<file path="src/rtl/vm_controller.sv">
// Vending machine sequencing controller: credit accumulation, item selection,
// dispense handshake and coin-at-a-time change return.
module vm_controller #(
  parameter int unsigned PRICE0     = 75,
  parameter int unsigned PRICE1     = 100,
  parameter int unsigned PRICE2     = 125,
  parameter int unsigned PRICE3     = 150,
  parameter int unsigned MAX_CREDIT = 500
) (
  input  logic        clk,
  input  logic        rst_n,
  input  logic        coin_valid_i,
  input  logic [7:0]  coin_value_i,
  input  logic        sel_valid_i,
  input  logic [1:0]  sel_item_i,
  input  logic        cancel_i,
  output logic        dispense_valid_o,
  output logic [1:0]  dispense_item_o,
  input  logic        dispense_ready_i,
  output logic        change_valid_o,
  output logic [7:0]  change_coin_o,
  input  logic        change_ready_i,
  output logic [15:0] credit_o,
  output logic        coin_reject_o,
  output logic        sel_short_o,
  output logic        busy_o
);

  typedef enum logic [1:0] {StIdle, StVend, StChange} state_e;

  state_e      state_q;
  logic [15:0] credit_q;
  logic        dispense_valid_q;
  logic [1:0]  dispense_item_q;
  logic        change_valid_q;
  logic [7:0]  change_coin_q;
  logic        coin_reject_q;
  logic        sel_short_q;
  logic        busy_q;

  logic [16:0] coin_sum;
  logic        coin_legal;
  logic        coin_ok;
  logic [15:0] price_sel;
  logic [15:0] credit_after_change;

  // Largest legal denomination that fits in the given credit.
  function automatic logic [7:0] largest_coin(input logic [15:0] c);
    if (c >= 16'd100)     return 8'd100;
    else if (c >= 16'd25) return 8'd25;
    else if (c >= 16'd10) return 8'd10;
    else if (c >= 16'd5)  return 8'd5;
    else                  return 8'd0;
  endfunction

  assign coin_sum   = {1'b0, credit_q} + {9'd0, coin_value_i};
  assign coin_legal = (coin_value_i == 8'd5)  || (coin_value_i == 8'd10) ||
                      (coin_value_i == 8'd25) || (coin_value_i == 8'd100);
  assign coin_ok    = coin_legal && (coin_sum <= 17'(MAX_CREDIT));

  always_comb begin
    price_sel = 16'(PRICE0);
    unique case (sel_item_i)
      2'd0: price_sel = 16'(PRICE0);
      2'd1: price_sel = 16'(PRICE1);
      2'd2: price_sel = 16'(PRICE2);
      2'd3: price_sel = 16'(PRICE3);
      default: price_sel = 16'(PRICE0);
    endcase
  end

  assign credit_after_change = credit_q - {8'd0, change_coin_q};

  always_ff @(posedge clk or negedge rst_n) begin
    if (!rst_n) begin
      state_q          <= StIdle;
      credit_q         <= '0;
      dispense_valid_q <= 1'b0;
      dispense_item_q  <= '0;
      change_valid_q   <= 1'b0;
      change_coin_q    <= '0;
      coin_reject_q    <= 1'b0;
      sel_short_q      <= 1'b0;
      busy_q           <= 1'b0;
    end else begin
      coin_reject_q <= 1'b0;
      sel_short_q   <= 1'b0;
      unique case (state_q)
        StIdle: begin
          if (cancel_i) begin
            coin_reject_q <= coin_valid_i;
            if (credit_q != 16'd0) begin
              state_q        <= StChange;
              change_valid_q <= 1'b1;
              change_coin_q  <= largest_coin(credit_q);
              busy_q         <= 1'b1;
            end
          end else if (sel_valid_i) begin
            coin_reject_q <= coin_valid_i;
            if (credit_q >= price_sel) begin
              state_q          <= StVend;
              credit_q         <= credit_q - price_sel;
              dispense_valid_q <= 1'b1;
              dispense_item_q  <= sel_item_i;
              busy_q           <= 1'b1;
            end else begin
              sel_short_q <= 1'b1;
            end
          end else if (coin_valid_i) begin
            if (coin_ok) credit_q <= coin_sum[15:0];
            else         coin_reject_q <= 1'b1;
          end
        end
        StVend: begin
          coin_reject_q <= coin_valid_i;
          if (dispense_ready_i) begin
            dispense_valid_q <= 1'b0;
            if (credit_q != 16'd0) begin
              state_q        <= StChange;
              change_valid_q <= 1'b1;
              change_coin_q  <= largest_coin(credit_q);
            end else begin
              state_q <= StIdle;
              busy_q  <= 1'b0;
            end
          end
        end
        StChange: begin
          coin_reject_q <= coin_valid_i;
          if (change_ready_i) begin
            credit_q      <= credit_after_change;
            change_coin_q <= largest_coin(credit_after_change);
            if (credit_after_change == 16'd0) begin
              state_q        <= StIdle;
              change_valid_q <= 1'b0;
              busy_q         <= 1'b0;
            end
          end
        end
        default: state_q <= StIdle;
      endcase
    end
  end

  assign dispense_valid_o = dispense_valid_q;
  assign dispense_item_o  = dispense_item_q;
  assign change_valid_o   = change_valid_q;
  assign change_coin_o    = change_coin_q;
  assign credit_o         = credit_q;
  assign coin_reject_o    = coin_reject_q;
  assign sel_short_o      = sel_short_q;
  assign busy_o           = busy_q;

endmodule

</file>
<file path="config.mk">
export PLATFORM = ihp-sg13g2
export DESIGN_NAME = vm_controller
export DESIGN_NICKNAME = d
export VERILOG_FILES = /design/src/rtl/vm_controller.sv
export SDC_FILE = /design/constraint.sdc
export NUM_CORES = 1
export LEC_CHECK = 0
export BUFFER_PORTS_ARGS = -buffer_cell sg13g2_buf_2
export CAP_MARGIN = 20
export CORE_MARGIN = 20
export CORE_UTILIZATION = 60
export CTS_BUF_LIST = sg13g2_buf_4 sg13g2_buf_8 sg13g2_buf_16
export DETAILED_ROUTE_END_ITERATION = 8
export GPL_TIMING_DRIVEN = 0
export MAX_ROUTING_LAYER = Metal4
export PLACE_DENSITY = 0.81
export SETUP_SLACK_MARGIN = 0.2
export SYNTH_ARGS = -nofsm -noshare
export SYNTH_HDL_FRONTEND = slang
export SYNTH_SLANG_ARGS = --single-unit
</file>
<file path="constraint.sdc">
create_clock -name clk -period 3.4 [get_ports clk]
set_clock_uncertainty 0.2 [all_clocks]
set_input_delay 0.68 -clock clk [delete_from_list [all_inputs] [get_ports clk]]
set_output_delay 0.68 -clock clk [all_outputs]
set_load 0.02 [all_outputs]
</file>
==> flow_summary.ini, run 1 <==
[worst_setup_path]
worstReg2RegStart = credit_o[2]
crit_path_max_fanout = 8
r2r_end = credit_o[7]
crit_path_start_kind = input pin
crit_arrival_ns = 2.97
end_kind = flip-flop
worstRegToRegCells = 15
path_class = input pin to flip-flop
required_ns = 3.28
ff2ff_setup_slack_ns = 0.50

[logic_synthesis]
yosysSeqAreaShare_pct = 21.8
netlist_instances = 578
syn_area_um2 = 6970
synth.distinct_cells = 37
synth-warning-count = 1
synth_area_per_cell_um2 = 12.1
synth_nets = 595
yosys_register_bits = 31

[run_status]
status = completed

[clocking]
cts_tree = done
clock_sinks = 31
root_buffer = buf_4
hold_buffers = 0
clock_latency_ns = 0.24
clk_pin_slew_ns = 0.04
cts_buffer_depth = 2
cts_made_buffers = 9
cts-htree-levels = 3
ctsResizeCount = 0
cts_setup_buffers = 0

[routing]
wl_um = 17500
wl_per_cell_um = 26.4
postRouteAntennaNets = 0
firstDrtPassIters = 5
vias = 4680
drc = 0
drtIter0Drc = 450
viasPerCell = 7.06

[final_layout]
multi_input_area_um2 = 4660
layout_common_cells = o21ai_1 (70), buf_1 (69), nand2_1 (54)
n_fill_cell = 570
final_common_cell = o21ai_1
synthToLayoutAreaGrowth_pct = 10.8
antenna_cells = 0
instances_no_fill = 663
layout.nets = 681
drive_gt1_share_pct = 11.6
seq_area_um2 = 1520

[power]
p_comb_share_pct = 63.2
power.internal_mw = 1.32
cellLeakagePower_nw = 243
ir_worst_vdd_mv = 5.01
clkPwrFrac_pct = 8.3
netSwitchingFraction_pct = 44.8
power_density_nw_per_um2 = 311
finalPower_mw = 2.40
seqPwrFrac_pct = 28.4
switching_power_mw = 1.08

[floorplanning]
core_um2 = 11000
start_util_pct = 63.5
taps = 0
die_height_um = 148
die_w_um = 148
ios = 48
rows = 27
dieArea_um2 = 21800

[timing]
hold_viol = 0
hold_slack_ns = 0.113
setup_tns_ns = 0
setup_viol = 0
drv_fanout = 0
fmax_mhz = 324
rsz0062_at_grt = no
slew_headroom_pct = 84.9
post-route-period-util_pct = 90.9
fin_crit_ns = 3.09
tightest_slew_ns = 0.380
slew_violations = 0

[hold_path]
hold_class = flip-flop to flip-flop
hold_depth = 2
hold_path.startpoint = dispense_item_o[1]
holdPathEnd = dispense_item_o[1]

[grt]
antenna_found_initial = 0
grt.overflow.total = 0
grt_pass1_vias = 4331
grt_pass1_wl_um = 27500
grt_max_degree = 9
grt.total_usage_pct = 15.1

[placement]
port_buffers = 40
dp_cells = 653
dpl.hpwl_um = 14100
routabilityCongestion = 0.606

[run]
cap_violations = 0
==> through the flow <==
step / area [um2] / util, % / setup slack, ns
floorplan: 6970 / - / 0.741
global placement: 7330 / 66.8 / 0.503
detailed placement: 7590 / 69.1 / 0.160
CTS: 7720 / 70.4 / 0.388
global route: 7720 / 70.4 / 0.205
finish: 7720 / 70.4 / 0.311
==> Yosys cell counts <==
master / count / share of area [%]
o21ai_1: 70 / 9.1
nand2_1: 54 / 5.6
a21oi_1: 44 / 5.7
nor2_1: 44 / 4.6
buf_1: 34 / 3.5
dfrbpq_1: 31 / 22
nor3_1: 28 / 3.6
inv_1: 26 / 2.0
nand3_1: 26 / 3.4
xnor2_1: 26 / 5.4
nor2b_1: 21 / 2.7
a22oi_1: 20 / 3.1
nor4_1: 18 / 2.8
a221oi_1: 15 / 3.1
a21o_1: 14 / 2.6
nand2b_1: 13 / 1.7
and2_1: 10 / 1.3
buf_4: 10 / 2.1
mux2_1: 10 / 2.6
and3_1: 9 / 1.6
nand4_1: 7 / 1.1
or2_1: 7 / 0.91
xor2_1: 7 / 1.5
nand3b_1: 6 / 1.1
and4_1: 5 / 1.0
buf_2: 4 / 0.52
buf_16: 3 / 2.0
buf_8: 3 / 1.0
or3_1: 3 / 0.55
mux2_2: 2 / 0.57
nand2_2: 2 / 0.31
a21oi_2: 1 / 0.21
inv_2: 1 / 0.10
or2_2: 1 / 0.16
or3_2: 1 / 0.21
or4_1: 1 / 0.21
tielo: 1 / 0.10
==> cell families (layout without fill, tap and decap cells) <==
kind of cell	count (synthesis)	count (layout)	share of synthesized area, %
compound gates	164	164	23.8
xor+xnor	33	33	6.87
buf+inv	81	166	11.2
flops	31	31	21.8
mux	12	12	3.18
other cells	1	1	0.104
simple gates	256	256	33.0
==> worst max-delay path, cell delays in order <==
cell and delay, ns:
buf_4 0.06, buf_1 0.16, nor2_1 0.17, o21ai_1 0.16
a221oi_1 0.30, or3_2 0.20, nand4_1 0.15, or4_1 0.27
a221oi_1 0.16, buf_4 0.16, buf_16 0.08, buf_1 0.19
o21ai_1 0.10, a22oi_1 0.12
==> registers in the layout, indices dropped and copies added (netlist names) <==
name              flops
state_q               2
coin_reject_o         1
change_coin_o         6
sel_short_o           1
credit_o             16
change_valid_o        1
dispense_item_o       2
dispense_valid_o      1
busy_o                1
==> power groups by stage <==
stage,registers [mW],clock network (mW),logic [mW]
finish,0.682,0.200,1.52
global route,0.691,0.220,1.64
detailed placement,0.688,0,1.47
floorplan,0.740,0,1.02
CTS,0.683,0.203,1.48
global placement,0.684,0,1.40
==> metal layers <==
metal,up-vias,GRT usage [%],wire (um)
Metal1,2221,-,-
Metal2,2139,28.3,8260
Metal3,320,16.3,7570
Metal4,0,0.321,1690
Metal5,-,-,0
==> final cells by class <==
class / count / area share, %
Tie cell: 1 / 0.0940
Multi-Input combinational cell: 465 / 60.3
Inverter: 27 / 1.93
Clock buffer: 9 / 1.69
Sequential cell: 31 / 19.7
Timing Repair Buffer: 75 / 7.99
Buffer: 54 / 8.22
Clock inverter: 1 / 0.0705
==> worst max-delay path by stage <==
stage	from	to	slack, ns	cells past startpoint
after global placement	coin_value_i[3]	credit_o[1]	0.50	13
after floorplan	coin_value_i[3]	credit_o[6]	0.74	13
after global routing	coin_value_i[6]	credit_o[7]	0.21	14
final	coin_value_i[6]	credit_o[7]	0.31	14
after CTS	coin_value_i[6]	credit_o[7]	0.39	14
after detailed placement	coin_value_i[6]	credit_o[6]	0.16	14
Power figures use the tool's default switching activity.
==> inputs of run 2 (changes only) <==
Settings changed: ABC_CLOCK_PERIOD_IN_PS from default to 3400, CORE_MARGIN 20 to default, RECOVER_POWER from default to 50.
==> run 2 against run 1 <==
  * Clock power hardly changed
  * Global-route usage is 1.2 points higher
  * Critical path type unchanged
  * Largest power group unchanged
  * Die area decreased by 6.7%
  * Utilization decreased by 2.8 points
  * Critical endpoint is now credit_o[6]
==> flow_summary.ini, run 2 (same netlist as run 1, synthesis figures left out) <==
[run_status]
status = completed

[final_layout]
utilization_pct = 67.6
drive_gt1_share_pct = 9.20
synthToLayoutAreaGrowth_pct = 10.4
largest_register_ffs = 16
antenna_cells = 0
layout_common_cells = buf_1 (85), o21ai_1 (70), nand2_1 (54)
final_common_cell = buf_1
layout.nets = 681

[timing]
fmax_mhz = 324
setup_viol = 0
fin_crit_ns = 3.08
rsz0062_at_grt = no
drv_fanout = 0
slew_violations = 0
slew_headroom_pct = 84.5
tightest_slew_ns = 0.390
hold_viol = 0
post-route-period-util_pct = 90.7
setup_tns_ns = 0

[worst_setup_path]
worstReg2RegStart = credit_o[2]
crit_path_max_fanout = 8
cp_slowest_stage_delay_ns = 0.30
critPathSlowestCell = a221oi_1
r2r_end = credit_o[6]
critPathTopFamily = compound AO/OA/AOI/OAI gates
worstRegToRegCells = 14
end_kind = flip-flop
crit_path_start_kind = input pin
crit_arrival_ns = 2.99
required_ns = 3.31
path_class = input pin to flip-flop
endpoint = credit_o[6]
path_buf_inv = 5
cp.depth = 14
ff2ff_setup_slack_ns = 0.50
critPathLaunch = coin_value_i[6]
path_cells = buf_4 > buf_1 > nor2_1 > o21ai_1 > a221oi_1 > or3_2 > nand4_1 > or4_1 > a221oi_1 > buf_4 > buf_16 > buf_1 > o21ai_1 > a21o_1

[clocking]
cts-htree-levels = 3
cts_made_buffers = 9
cts_tree = done
ctsResizeCount = 0
cts_buffer_depth = 2
hold_buffers = 0
clock_latency_ns = 0.24
root_buffer = buf_4
clk_pin_slew_ns = 0.04
clock_sinks = 31
cts_setup_buffers = 0

[routing]
drc = 0
vias = 4587
drtIter0Drc = 433
postRouteAntennaNets = 0
viasPerCell = 6.92
firstDrtPassIters = 5
wl_per_cell_um = 25.9
wl_um = 17200

[grt]
grt.overflow.total = 0
grt_pass1_vias = 4286
grt_max_degree = 9
grt.total_usage_pct = 16.3
grt_pass1_wl_um = 27300
antenna_found_initial = 0

[floorplanning]
rows = 28
ios = 48
start_util_pct = 61.3
die_w_um = 143
taps = 0
die_height_um = 143
core_um2 = 11400
dieArea_um2 = 20400

[placement]
routabilityCongestion = 0.646
port_buffers = 40
dpl.hpwl_um = 13900

[power]
ir_worst_vdd_mv = 5.39
cellLeakagePower_nw = 266
power_density_nw_per_um2 = 309

[run]
cap_violations = 0

[hold_path]
hold_class = flip-flop to flip-flop
run 2: cell count changes in the layout (fill, tap and decap cells not counted):
cell	previous run	this run
buf_1	69	85
buf_2	44	28
run 2: per-stage QoR:
step	power, mW	instances	worst slack [ns]	cell area (um2)	hold slack (ns)
6_report	2.38	663	0.318	7690	0.102
5_1_grt	2.55	663	0.242	7690	0.122
4_1_cts	2.37	663	0.412	7720	0.104
3_5_place_dp	2.16	653	0.177	7590	0.0821
3_3_place_gp	2.08	618	0.516	7330	0.0779
2_1_floorplan	1.76	578	0.741	6970	0.123
run 2: worst min-delay path: stages (launching register included):
cell and delay (ns):
dfrbpq_1 0.18, nand2_1 0.04, o21ai_1 0.05
run 2: worst min-delay path by stage:
stage | startpoint | to | slack (ns) | cells after the start
after floorplan | dispense_item_o[0] | dispense_item_o[0] | 0.12 | 2
after global routing | dispense_item_o[1] | dispense_item_o[1] | 0.12 | 2
after CTS | dispense_item_o[1] | dispense_item_o[1] | 0.10 | 2
after detailed placement | dispense_item_o[1] | dispense_item_o[1] | 0.08 | 2
final | dispense_item_o[1] | dispense_item_o[1] | 0.10 | 2
after global placement | dispense_item_o[0] | dispense_item_o[0] | 0.08 | 2
run 2: area by class of cell:
cell class / instances / area, um2
multi-input combinational: 465 / 4660
fill: 620 / 3690
sequential: 31 / 1520
buffer: 54 / 635
timing repair buffer: 75 / 588
inverter: 27 / 149
clock buffer: 9 / 131
tie: 1 / 7.26
clock inverter: 1 / 5.44
run 2: layer usage:
layer / wire length, um / up-vias / track usage, %
Metal1: - / 2240 / -
Metal2: 8190 / 2106 / 30.1
Metal3: 7510 / 241 / 17.4
Metal4: 1490 / 0 / 0.958
Metal5: 0 / - / -
run 2: where the power goes:
| part | internal (mW) | switching (mW) |
|---|---|---|
| clock | 0.0977 | 0.102 |
| combinational | 0.583 | 0.916 |
| sequential | 0.630 | 0.0498 |
